--- src/rtl/instr_encoder_loader.sv ---
// instr_encoder_loader: program-load front end for the single-cycle core.
// It accepts decoded instruction fields over a valid/ready handshake,
// re-encodes each bundle into a 32-bit RV32I word, and writes the words to
// consecutive instruction-memory addresses.
//
// Ports:
//   clk, rst            clock; synchronous active-high reset
//   InValid/InReady     field-bundle handshake (InReady depends on state only)
//   InLast              marks the final instruction of the program
//   Fmt                 format code (ImmSrc encoding); 011 and 100 are illegal
//   OpCode, Rd, Rs1, Rs2, Funct3, Funct7, Imm   decoded fields, Imm unscrambled
//   IMWr, IMAddr, IMData  registered instruction-memory write port
//   Count               number of words written
//   Done, Full, Err     load complete / memory full / sticky illegal-format flag
module instr_encoder_loader #(
  parameter int unsigned DEPTH     = 64,
  parameter logic [31:0] BASE_ADDR = 32'h0000_0000
) (
  input  logic                     clk,
  input  logic                     rst,
  input  logic                     InValid,
  output logic                     InReady,
  input  logic                     InLast,
  input  logic [2:0]               Fmt,
  input  logic [6:0]               OpCode,
  input  logic [4:0]               Rd,
  input  logic [4:0]               Rs1,
  input  logic [4:0]               Rs2,
  input  logic [2:0]               Funct3,
  input  logic [6:0]               Funct7,
  input  logic [31:0]              Imm,
  output logic                     IMWr,
  output logic [31:0]              IMAddr,
  output logic [31:0]              IMData,
  output logic [$clog2(DEPTH):0]   Count,
  output logic                     Done,
  output logic                     Full,
  output logic                     Err
);

  localparam int unsigned CW = $clog2(DEPTH) + 1;

  localparam logic [2:0] FMT_I = 3'b000;
  localparam logic [2:0] FMT_S = 3'b001;
  localparam logic [2:0] FMT_U = 3'b010;
  localparam logic [2:0] FMT_B = 3'b101;
  localparam logic [2:0] FMT_J = 3'b110;
  localparam logic [2:0] FMT_R = 3'b111;

  typedef enum logic {
    S_LOAD = 1'b0,
    S_DONE = 1'b1
  } state_t;

  state_t          r_state;
  logic            r_imwr;
  logic [31:0]     r_imaddr;
  logic [31:0]     r_imdata;
  logic [CW-1:0]   r_count;
  logic            r_done;
  logic            r_full;
  logic            r_err;

  logic            w_accept;
  logic            w_legal;
  logic [31:0]     w_word;
  logic [CW-1:0]   w_count_next;
  logic            w_fills;

  // Field packing per format; fields a format does not carry stay zero.
  always_comb begin
    w_legal = 1'b1;
    w_word  = '0;
    case (Fmt)
      FMT_I: begin
        // SLLI/SRLI/SRAI carry Funct7 above a 5-bit shift amount.
        if (Funct3 == 3'b001 || Funct3 == 3'b101)
          w_word = {Funct7, Imm[4:0], Rs1, Funct3, Rd, OpCode};
        else
          w_word = {Imm[11:0], Rs1, Funct3, Rd, OpCode};
      end
      FMT_S: w_word = {Imm[11:5], Rs2, Rs1, Funct3, Imm[4:0], OpCode};
      FMT_U: w_word = {Imm[31:12], Rd, OpCode};
      FMT_B: w_word = {Imm[12], Imm[10:5], Rs2, Rs1, Funct3, Imm[4:1], Imm[11], OpCode};
      FMT_J: w_word = {Imm[20], Imm[10:1], Imm[11], Imm[19:12], Rd, OpCode};
      FMT_R: w_word = {Funct7, Rs2, Rs1, Funct3, Rd, OpCode};
      default: w_legal = 1'b0;
    endcase
  end

  assign w_accept     = InValid && InReady;
  assign w_count_next = r_count + CW'(1);
  assign w_fills      = w_legal && (w_count_next == CW'(DEPTH));

  // Load FSM with registered write port and status flags.
  always_ff @(posedge clk) begin
    if (rst) begin
      r_state  <= S_LOAD;
      r_imwr   <= 1'b0;
      r_imaddr <= BASE_ADDR;
      r_imdata <= '0;
      r_count  <= '0;
      r_done   <= 1'b0;
      r_full   <= 1'b0;
      r_err    <= 1'b0;
    end else begin
      r_imwr <= 1'b0;
      if (w_accept) begin
        if (w_legal) begin
          r_imwr   <= 1'b1;
          r_imaddr <= BASE_ADDR + 32'({r_count, 2'b00});
          r_imdata <= w_word;
          r_count  <= w_count_next;
          if (w_fills) r_full <= 1'b1;
        end else begin
          // Illegal bundles are swallowed without a write.
          r_err <= 1'b1;
        end
        if (InLast || w_fills) begin
          r_state <= S_DONE;
          r_done  <= 1'b1;
        end
      end
    end
  end

  assign InReady = (r_state == S_LOAD) && !r_full;
  assign IMWr    = r_imwr;
  assign IMAddr  = r_imaddr;
  assign IMData  = r_imdata;
  assign Count   = r_count;
  assign Done    = r_done;
  assign Full    = r_full;
  assign Err     = r_err;

endmodule

--- config.mk ---
export PLATFORM = asap7
export DESIGN_NAME = instr_encoder_loader
export DESIGN_NICKNAME = d
export VERILOG_FILES = /design/src/rtl/instr_encoder_loader.sv
export SDC_FILE = /design/constraint.sdc
export NUM_CORES = 1
export LEC_CHECK = 0
export ABC_AREA = 0
export ABC_CLOCK_PERIOD_IN_PS = 718
export BUFFER_PORTS_ARGS = -buffer_cell BUFx3_ASAP7_75t_R
export CAP_MARGIN = 20
export CORE_ASPECT_RATIO = 2
export CORE_MARGIN = 0.5
export CORE_UTILIZATION = 40
export CORNER = TC
export CTS_CLUSTER_SIZE = 25
export DETAILED_ROUTE_END_ITERATION = 6
export GPL_TIMING_DRIVEN = 0
export PLACE_DENSITY_LB_ADDON = 0.08
export SLEW_MARGIN = 30
export SYNTH_ARGS = -nofsm -noshare
export SYNTH_HDL_FRONTEND = slang
export SYNTH_SLANG_ARGS = --single-unit
--- constraint.sdc ---
# times in ps, capacitances in fF
create_clock -name clk -period 718 [get_ports clk]
set_clock_uncertainty 5 [all_clocks]
set_input_delay 143.6 -clock clk [delete_from_list [all_inputs] [get_ports clk]]
set_output_delay 143.6 -clock clk [all_outputs]
set_load 5 [all_outputs]
Word level (Yosys, flattened, before mapping)
Index checks and enable logic that the tools add are counted.
{"block": "op_classes", "n_bitwise": 3, "n_mul": 0, "n_eq_ne": 8, "n_mux": 4, "n_div": 0, "shift": 0, "magnitude_cmp": 0, "n_reduce_logical": 13, "add_sub_neg": 1}
{"cell": "one-hot mux 32 bit (6 select lines)", "count": 1}
{"cell": "2-to-1 mux 32 bit", "count": 1}
{"cell": "equality test 3 bit (second input constant)", "count": 4}
{"cell": "adder 7 x 1 -> 7 bit (second input constant)", "count": 1}
{"cell": "equality test 7 bit (second input constant)", "count": 1}
{"cell": "equality test 3 x 1 -> 1 bit (second input constant)", "count": 2}
{"cell": "AND reduction 2 bit", "count": 3}
{"cell": "OR reduction 6 bit", "count": 1}
{"cell": "equality test 3 x 2 -> 1 bit (second input constant)", "count": 1}
{"cell": "logical AND 1 bit", "count": 3}
{"cell": "zero test 3 bit", "count": 1}
{"cell": "inverter 1 bit", "count": 3}
{"cell": "AND reduction 3 bit", "count": 1}
{"cell": "logical OR 1 bit", "count": 2}
{"cell": "2-to-1 mux 1 bit", "count": 2}
{"cell": "OR reduction 2 bit", "count": 1}
{"cell": "zero test 1 bit", "count": 1}
{"block": "word_totals", "latch_bits": 0, "ff_bits": 50, "out_inout_bits": 76, "romBits": 0, "in_bits": 71, "wordCells": 36, "ramBits": 0, "n_memories": 0}

Logic depth before layout (Yosys ltp)
Gate-level depths: netlist of run 1.
{"block": "logic_depth", "word_depth": 6, "mapped_depth": 8, "depth_no_buf": 5}

Worst setup path after synthesis of run 1
OpenSTA, ideal clock, no wires.
{"block": "synth_timing", "kind": "input to register", "startpoint": "input port Fmt[0]", "endpoint": "register r_imaddr[8], in the netlist IMAddr[8]", "path_stages": 8, "required_ps": 692.7, "arrival_time_ps": 314.4, "setup_slack_ps": 378.3, "path_buffers": 3, "setup_time_ps": 20.3, "cell_sequence": "BUFx6f > NOR2x2 > AND2x4 > OR3x1 > BUFx6f > BUFx3 > NAND2x1 > OA211x2"}
{"block": "synth_between", "elab_chain_len": 4, "word_cells_on_any_way": 9, "classes_between": "5 x eq/ne; 1 x mux; 3 x reduce/logical"}
{"item": "start: declaration", "line_no": "24", "rtl": "input logic [2:0] Fmt,"}
{"item": "equality test 3 bit (tied with other cells)", "line_no": "74", "rtl": "case (Fmt)"}
{"item": "OR reduction 6 bit (no line) *"}
{"item": "2-to-1 mux 1 bit *", "line_no": "74"}
{"item": "AND reduction 2 bit (no line) *"}
{"item": "end signal: assignment", "line_no": "111", "rtl": "r_imaddr <= BASE_ADDR + 32'({r_count, 2'b00});"}
{"item": "end: declaration", "line_no": "57", "rtl": "logic [31:0] r_imaddr;"}
Mark *: on every way between the ends. The rest lies on a longest branch, timed or not.
A chain may end at the register's enable or synchronous reset.

Final worst setup path of run 1
{"block": "layout_timing", "startpoint": "register r_full, in the netlist Full", "endpoint": "output port InReady"}
{"block": "layout_between", "elab_chain_len": 2}
{"item": "start: declaration", "line_no": "61", "rtl": "logic r_full;"}
{"item": "start signal: assignment", "line_no": "104", "rtl": "r_full <= 1'b0;"}
{"item": "start signal: assignment", "line_no": "114", "rtl": "if (w_fills) r_full <= 1'b1;"}
{"item": "zero test 1 bit", "line_no": "127", "rtl": "assign InReady = (r_state == S_LOAD) && !r_full;"}
{"item": "logical AND 1 bit", "line_no": "127"}
{"item": "end: declaration", "line_no": "22", "rtl": "output logic InReady,"}
No other way between the ends.

==> results of run 1 <==
per-stage QoR:
stage          cells  utilization, %  area, um^2  hold WS (ps)
3_3_place_gp     589            55.5        55.1          48.5
4_1_cts          597            56.4        56.0          48.6
6_report         597            56.4        56.0          48.1
5_1_grt          597            56.4        56.0          51.6
2_1_floorplan    366               -        41.7          46.9
3_5_place_dp     589            55.5        55.1          48.9
synth_stat cells:
master     n  share of area (%)
AND2x2    16                3.4
AND2x4     1               0.36
AND3x1    17                3.7
AND4x1     1               0.25
AO21x1    26                5.6
AO221x1   24                8.6
AO33x2     2               0.72
AOI21x1    6                1.7
BUFx2     41                7.4
BUFx3      3               0.65
BUFx6f     4                1.4
DFFHQNx1  50                 36
INVx1     56                6.0
NAND2x1   18                3.9
NAND3x1    1               0.39
NOR2x1     3               0.65
NOR2x2     1               0.36
NOR3x1     1               0.39
OA211x2   33                9.5
OA21x2    16                4.0
OAI21x1    5                1.4
OR2x2      1               0.22
OR3x1     13                2.8
OR4x1      2               0.50
TIELOx1    1               0.11
power breakdown:
| group | internal (mW) | switching [mW] |
|---|---|---|
| sequential | 0.0910 | 0.00281 |
| combinational | 0.0355 | 0.0393 |
| clock | 0.0224 | 0.0250 |
sequential cells by signal (all words and copies together), names as in the netlist:
signal,cells
IMData,32
Count,7
IMAddr,7
Done,1
Err,1
Full,1
IMWr,1
path summary, 6_finish.rpt:
check        startpoint      end  slack, ps  depth (start not counted)
min                 Err      Err         48                          1
max                Full  InReady        389                          2
max reg2reg        Full     Full        442                          6
min reg2reg         Err      Err         48                          1
routing by layer:
metal	share of wire [%]	vias to the layer above	global-route usage [%]
M1	-	1432	-
M4	7.1	87	2.13
M7	0	-	0
M2	31	1747	16.5
M3	53	229	22.5
M5	8.4	0	5.43
M6	0	0	0
logic make-up (layout without fill, tap and decap cells):
kind of cell / after synthesis / after routing
flops: 50 / 50
other cells: 1 / 25
buf+inv: 104 / 231
compound gates: 112 / 112
simple gates: 75 / 75
cells in the final DEF, fill, tap and decap left out, types with 2 or more instances in the layout:
cell type,instances
OA21x2,16
BUFx3,122
BUFx4,5
AND2x2,16
NOR2x1,3
AO21x1,26
OR3x1,13
AOI21x1,6
DFFHQNx1,50
INVx1,56
BUFx2,42
TIELOx1,25
BUFx6f,4
AO221x1,24
OAI21x1,5
AO33x2,2
NAND2x1,18
OR4x1,2
AND3x1,17
OA211x2,33
layout make-up:
type,instances,area (um^2),share of cell area [%]
Sequential cell,50,14.6,26.0
Multi-Input combinational cell,187,19.7,35.2
Tie cell,25,1.09,1.95
Tap cell,104,3.03,5.42
Inverter,56,2.45,4.37
Clock buffer,8,0.904,1.61
Timing Repair Buffer,119,10.4,18.6
Buffer,48,3.83,6.85
==> flow_summary.toml, run 1 <==
[critical_path]
cp_slowest_cell = "DFFHQNx1"
crit_buf_inv = 1
arrival_ps = 181
endpoint_kind = "output port"
slowest_delay_ps = 69
crit_type = "flip-flop to output port"
cp_cell_sequence = "AND2x2 -> BUFx3"
crit_required_ps = 569
path_delay_family = "flip-flops"
start_kind = "flip-flop"
path_max_fanout = 4

[synthesis]
synth-seq-area-share_pct = 35.9
ys.warnings.count = 1
yosys.area_share.adder_pct = 0
ys_ff_latch = 50
synth_compound_area_share_pct = 31.6
synth_xor_area_share_pct = 0
synthSimpleGateAreaFrac_pct = 16.9
synth_area_um2 = 40.6
post_synth.cell_area_avg_um2 = 0.119
synth_comb_area_leader = "compound AO/OA/AOI/OAI gates"
netlist_instances = 342
synth.distinct_cells = 25

[floorplanning]
die-height_um = 15.2
die_w_um = 8.12
die_area_um2 = 124
io_pins = 147
start_util_pct = 40.9
num_rows = 52
core_um2 = 99.3

[clock_network]
cts_root_buf = "BUFx4"
clk-insertion-delay-late_ps = 57
clockBufferDepth = 2
cts.clk_slew.worst_paths_ps = 26
clock_sinks = 50
cts_buffers = 5
postCtsSetupRepairBufs = 0
holdBufCountCts = 0
cts_tree = "done"
ctsResizeCount = 0
htreeDepth = 2

[run_status]
status = "completed"

[detailed_routing]
vias = 3495
vias_per_cell = 5.85
postRouteAntennaNets = 0
wl_m3_um = 519
wl_um = 971
dr.pass1.iters = 3
route.m4.wl_um = 69
wl_m2_um = 299
first_iter_violations = 87
drc = 0
wl_per_cell_um = 1.63

[power_and_ir_drop]
power_density_nw_per_um2 = 3860
cellLeakagePower_nw = 51.9
power_mw = 0.216
ir_drop_v = 0.00119

[global_route]
grt_usage_pct = 9.68
grt_pass1_wl_mm = 1.51
grt_max_degree = 15
grt.overflow.total = 0
grt_pass1_vias = 3506

[place]
portBuffers = 119
place_congestion = 0.543
hpwl_um = 813
pre_cts_ws_ps = 351

[timing]
hold_viol = 0
slew-limit-headroom_pct = 78.4
timing.final.ws_setup_ps = 389
slew_viol_final = 0
grt_setup_unrepaired = "no"
fin_crit_ps = 329
post-route-period-util_pct = 45.9
tightest_slew_ps = 69.2
fmax_mhz = 3040
fin_setup_tns_ps = 0
finalSetupViolCount = 0

[final_layout]
num-fill-cells = 619
finalNetCount = 563
syn_to_final_growth_pct = 37.9
antenna_cells = 0
layout-drive-gt1-share_pct = 49.7

[min_path]
hold_class = "flip-flop to flip-flop"

[job]
max_cap_violations = 0
Power figures use the tool's default switching activity.
==> inputs of run 2 (changes only) <==
--- a/config.mk
+++ b/config.mk
@@ -6,7 +6,7 @@
 export NUM_CORES = 1
 export LEC_CHECK = 0
 export ABC_AREA = 0
-export ABC_CLOCK_PERIOD_IN_PS = 718
+export ABC_CLOCK_PERIOD_IN_PS = 266
 export BUFFER_PORTS_ARGS = -buffer_cell BUFx3_ASAP7_75t_R
 export CAP_MARGIN = 20
 export CORE_ASPECT_RATIO = 2
==> constraint.sdc (replaced) <==
# times in ps, capacitances in fF
create_clock -name clk -period 266 [get_ports clk]
set_clock_uncertainty 5 [all_clocks]
set_input_delay 53.2 -clock clk [delete_from_list [all_inputs] [get_ports clk]]
set_output_delay 53.2 -clock clk [all_outputs]
set_load 5 [all_outputs]
==> run 2 against run 1 <==
Flip-flop and latch count is the same. Combinational power grew to 2.7 times the previous value. Clock power grew to 2.7 times the previous value. Non-clock buffer count grew 6. First-iteration DRC count shrank 11%. Register-to-register slack lost 430 ps. Routed wire length grew 0.21%. Worst hold slack lost 38 ps. Core utilization grew 0.66 points. Setup slack lost 380 ps. Die area is the same. Critical path type is now flip-flop to flip-flop.
==> flow_summary.toml, run 2 (synthesis results as in run 1) <==
[clock_network]
cts.clk_slew.worst_paths_ps = 26
cts_root_buf = "BUFx4"
clockBufferDepth = 2
cts_buffers = 5
clock_sinks = 50
htreeDepth = 2
cts_tree = "done"
clk-insertion-delay-late_ps = 57
holdBufCountCts = 0

[final_layout]
finalNetCount = 569
regArea_um2 = 14.6
layout-drive-gt1-share_pct = 50.5
layout_commonest_cell = "BUFx3"
largest_reg_flops = 32
num-fill-cells = 618
multi_input_area_um2 = 19.8
syn_to_final_growth_pct = 39.5
instances_no_fill = 603
utilization_pct = 57.0
fin_area_um2 = 56.7
antenna_cells = 0
mostFrequentLayoutCells = "BUFx3, INVx1, DFFHQNx1"

[floorplanning]
num_rows = 52
die_area_um2 = 124
die-height_um = 15.2
core_um2 = 99.3
start_util_pct = 40.9
die_w_um = 8.12
io_pins = 147

[detailed_routing]
wl_per_cell_um = 1.61
postRouteAntennaNets = 0
vias_per_cell = 5.81
drc = 0
first_iter_violations = 77
wl_um = 973
dr.pass1.iters = 3
vias = 3504

[timing]
fmax_mhz = 3880
fin_crit_ps = 258
post-route-period-util_pct = 97.0
hold_ws_ps = 9.81
slew-limit-headroom_pct = 78.8
finalSetupViolCount = 0
grt_setup_unrepaired = "no"
hold_viol = 0
slew_viol_final = 0
tightest_slew_ps = 67.8
fin_setup_tns_ps = 0

[power_and_ir_drop]
ir_drop_v = 0.00320
switching_power_mw = 0.181
cell_internal_pwr_mw = 0.402
cellLeakagePower_nw = 53.2
swShare_pct = 31.1
power_density_nw_per_um2 = 10300
pwr-share-comb_pct = 34.8
pwr-share-seq_pct = 43.4
pwr-share-clk_pct = 21.9

[global_route]
grt_usage_pct = 9.70
grt_pass1_vias = 3511
grt.overflow.total = 0
grt_max_degree = 15
grt_pass1_wl_mm = 1.51

[critical_path]
crit_type = "flip-flop to flip-flop"
endpoint_kind = "flip-flop"
crit_buf_inv = 1
start_kind = "flip-flop"
path_delay_family = "simple AND/OR/NAND/NOR gates"
arrival_ps = 300
path_common_cell = "OR3x1"
slowest_delay_ps = 68
cp_cell_sequence = "NAND3x2 -> OR3x1 -> OR3x1 -> BUFx6f -> OR4x1 -> AOI21x1"
path_max_fanout = 7
crit_required_ps = 308
cp_slowest_cell = "DFFHQNx1"

[min_path]
hold_class = "input pin to flip-flop"

[run_status]
status = "completed"

[place]
portBuffers = 119
placed_cells = 589
hpwl_um = 813
place_congestion = 0.543
placed_area_um2 = 55.1

[job]
max_cap_violations = 0
-- run 2: cell count changes in the layout (fill, tap and decap cells not counted), sizes merged --
| cell | previous run | this run |
|---|---|---|
| BUF | 175 | 181 |
-- run 2: power groups by stage --
stage	registers [mW]	logic [mW]	clock network, mW
after CTS	0.253	0.203	0.131
after global placement	0.262	0.201	0
final	0.253	0.203	0.128
after detailed placement	0.263	0.202	0
after global routing	0.254	0.211	0.136
after floorplan	0.262	0.138	0
-- run 2: worst paths after layout --
check / slack (ps) / from / to / depth (start not counted)
hold / removal: 10 / rst / Full / 2
setup / recovery: 8 / Done / Full / 6
hold reg to reg: 48 / Err / Err / 1
setup reg to reg: 8 / Done / Full / 6
-- run 2: per-layer routing --
layer,vias to the layer above,GRT usage (%),wire length (um)
M1,1443,-,-
M2,1746,16.5,294
M5,0,5.43,82
M6,0,0,0
M7,-,0,0
M4,85,2.16,70
M3,230,22.6,527
-- run 2: timing repair --
item                                    in CTS  in global routing
gates cloned                                 0                  0
pin swaps                                    0                  2
setup buffers                                2                  4
endpoints found under the setup margin       3                  2
gates resized for setup                      0                  1
endpoints found under the hold margin        0                  0
-- run 2: layout make-up --
cell class                 instances  area share, %
timing repair buffer             125           19.3
tie                               25           1.93
inverter                          56           4.32
buffer                            48           6.77
multi-input combinational        187           35.0
sequential                        50           25.7
clock buffer                       8           1.60
tap                              104           5.35
-- run 2: stage by stage --
stage	setup WS [ps]	power, mW
after detailed placement	-15.2	0.465
after global placement	-12.3	0.464
after CTS	0.385	0.588
after global routing	2.28	0.601
final	8.09	0.584
after floorplan	3.13	0.400
==> inputs of run 3 (changes only) <==
==> constraint.sdc (replaced) <==
# times in ps, capacitances in fF
create_clock -name clk -period 266 [get_ports clk]
set_clock_uncertainty 5 [all_clocks]
set_input_delay 66.5 -clock clk [delete_from_list [all_inputs] [get_ports clk]]
set_output_delay 66.5 -clock clk [all_outputs]
set_load 5 [all_outputs]
==> run 3 against run 2 <==
Die area unchanged. Sequential share of layout area fell by 0.092 points. Combinational power is essentially flat. Core utilization is 0.21 points higher. Non-clock buffer count is 1 higher. Critical endpoint is now InReady. Largest cell class unchanged. Largest power group unchanged.
==> flow_summary.toml, run 3 (synthesis results as in run 1) <==
[timing]
fin_crit_ps = 263
hold_viol = 0
fmax_mhz = 3800
finalSetupViolCount = 0
grt_setup_unrepaired = "yes"
hold_ws_ps = 22.6
post-route-period-util_pct = 98.9
slew-limit-headroom_pct = 78.7
fin_setup_tns_ps = 0
tightest_slew_ps = 68.2
slew_viol_final = 0

[final_layout]
instances_no_fill = 604
layout-drive-gt1-share_pct = 50.6
mostFrequentLayoutCells = "BUFx3, INVx1, DFFHQNx1"
largest_reg_flops = 32
utilization_pct = 57.3
fin_area_um2 = 56.9
antenna_cells = 0
finalNetCount = 570
layout_commonest_cell = "BUFx3"
syn_to_final_growth_pct = 40.0

[floorplanning]
die_w_um = 8.12
die_area_um2 = 124
start_util_pct = 40.9
num_rows = 52
core_um2 = 99.3
io_pins = 147
die-height_um = 15.2

[detailed_routing]
vias = 3521
postRouteAntennaNets = 0
dr.pass1.iters = 3
first_iter_violations = 86
wl_um = 978
maxUsedRoutingLayer = "M5"
drc = 0
wl_m2_um = 296
wl_m3_um = 530
route.m4.wl_um = 69
vias_per_cell = 5.83
wl_per_cell_um = 1.62

[job]
max_cap_violations = 0

[critical_path]
arrival_ps = 192
reg2reg_from = "Done"
path_max_fanout = 3
startpoint = "Full"
crit_required_ps = 195
start_kind = "flip-flop"
endpoint_kind = "output port"
crit_type = "flip-flop to output port"

[place]
hpwl_um = 813
portBuffers = 119
placed_area_um2 = 55.1
place_congestion = 0.543
placed_cells = 589

[power_and_ir_drop]
ir_drop_v = 0.00320
power_density_nw_per_um2 = 10300
cellLeakagePower_nw = 53.7

[run_status]
status = "completed"

[clock_network]
clockBufferDepth = 2
htreeDepth = 2
holdBufCountCts = 0
cts.clk_slew.worst_paths_ps = 26
clock_sinks = 50
clk-insertion-delay-late_ps = 57
cts_root_buf = "BUFx4"
cts_tree = "done"
cts_buffers = 5

[global_route]
grt_usage_pct = 9.70
grt_pass1_vias = 3511
grt.overflow.total = 0
grt_pass1_wl_mm = 1.51
grt_max_degree = 15

[min_path]
hp-start = "rst"
hold_class = "input pin to flip-flop"
run 3: per-layer routing:
metal / GRT usage, % / vias to the layer above
M7: 0 / -
M6: 0 / 0
M5: 5.43 / 0
M4: 2.16 / 85
M3: 22.6 / 226
M2: 16.5 / 1765
M1: - / 1445
run 3: through the flow:
step | setup slack (ps) | power (mW)
finish | 2.97 | 0.584
global route | -3.78 | 0.602
CTS | 0.385 | 0.588
detailed placement | -23.6 | 0.465
global placement | -21.7 | 0.464
floorplan | 3.13 | 0.400
run 3: final cells by class:
| type | instances | area (um^2) |
|---|---|---|
| Buffer | 48 | 3.83 |
| Fill cell | 622 | 42.5 |
| Timing Repair Buffer | 126 | 11.1 |
| Sequential cell | 50 | 14.6 |
| Multi-Input combinational cell | 187 | 19.9 |
| Inverter | 56 | 2.45 |
| Tie cell | 25 | 1.09 |
| Clock buffer | 8 | 0.904 |
| Tap cell | 104 | 3.03 |
run 3: what timing repair did:
item	4_1_cts	5_1_grt
resized for setup	0	4
setup endpoints to repair	3	3
pin swaps	0	2
setup buffers	2	5
run 3: worst paths after layout:
kind	to	slack, ps	depth (start not counted)
hold reg to reg	Err	48	1
setup / recovery	InReady	3	3
setup reg to reg	Full	8	6
hold / removal	Full	23	2
run 3: worst max-delay path: stages, from the launching register on:
cell and delay [ps]:
DFFHQNx1 66, BUFx3 29, AND2x4 20, BUFx6f 18
run 3: power breakdown:
| part | switching (mW) | internal (mW) | total [mW] |
|---|---|---|---|
| combinational | 0.107 | 0.0969 | 0.204 |
| sequential | 0.00759 | 0.246 | 0.253 |
| clock | 0.0671 | 0.0604 | 0.128 |
| total | 0.181 | 0.403 | 0.584 |
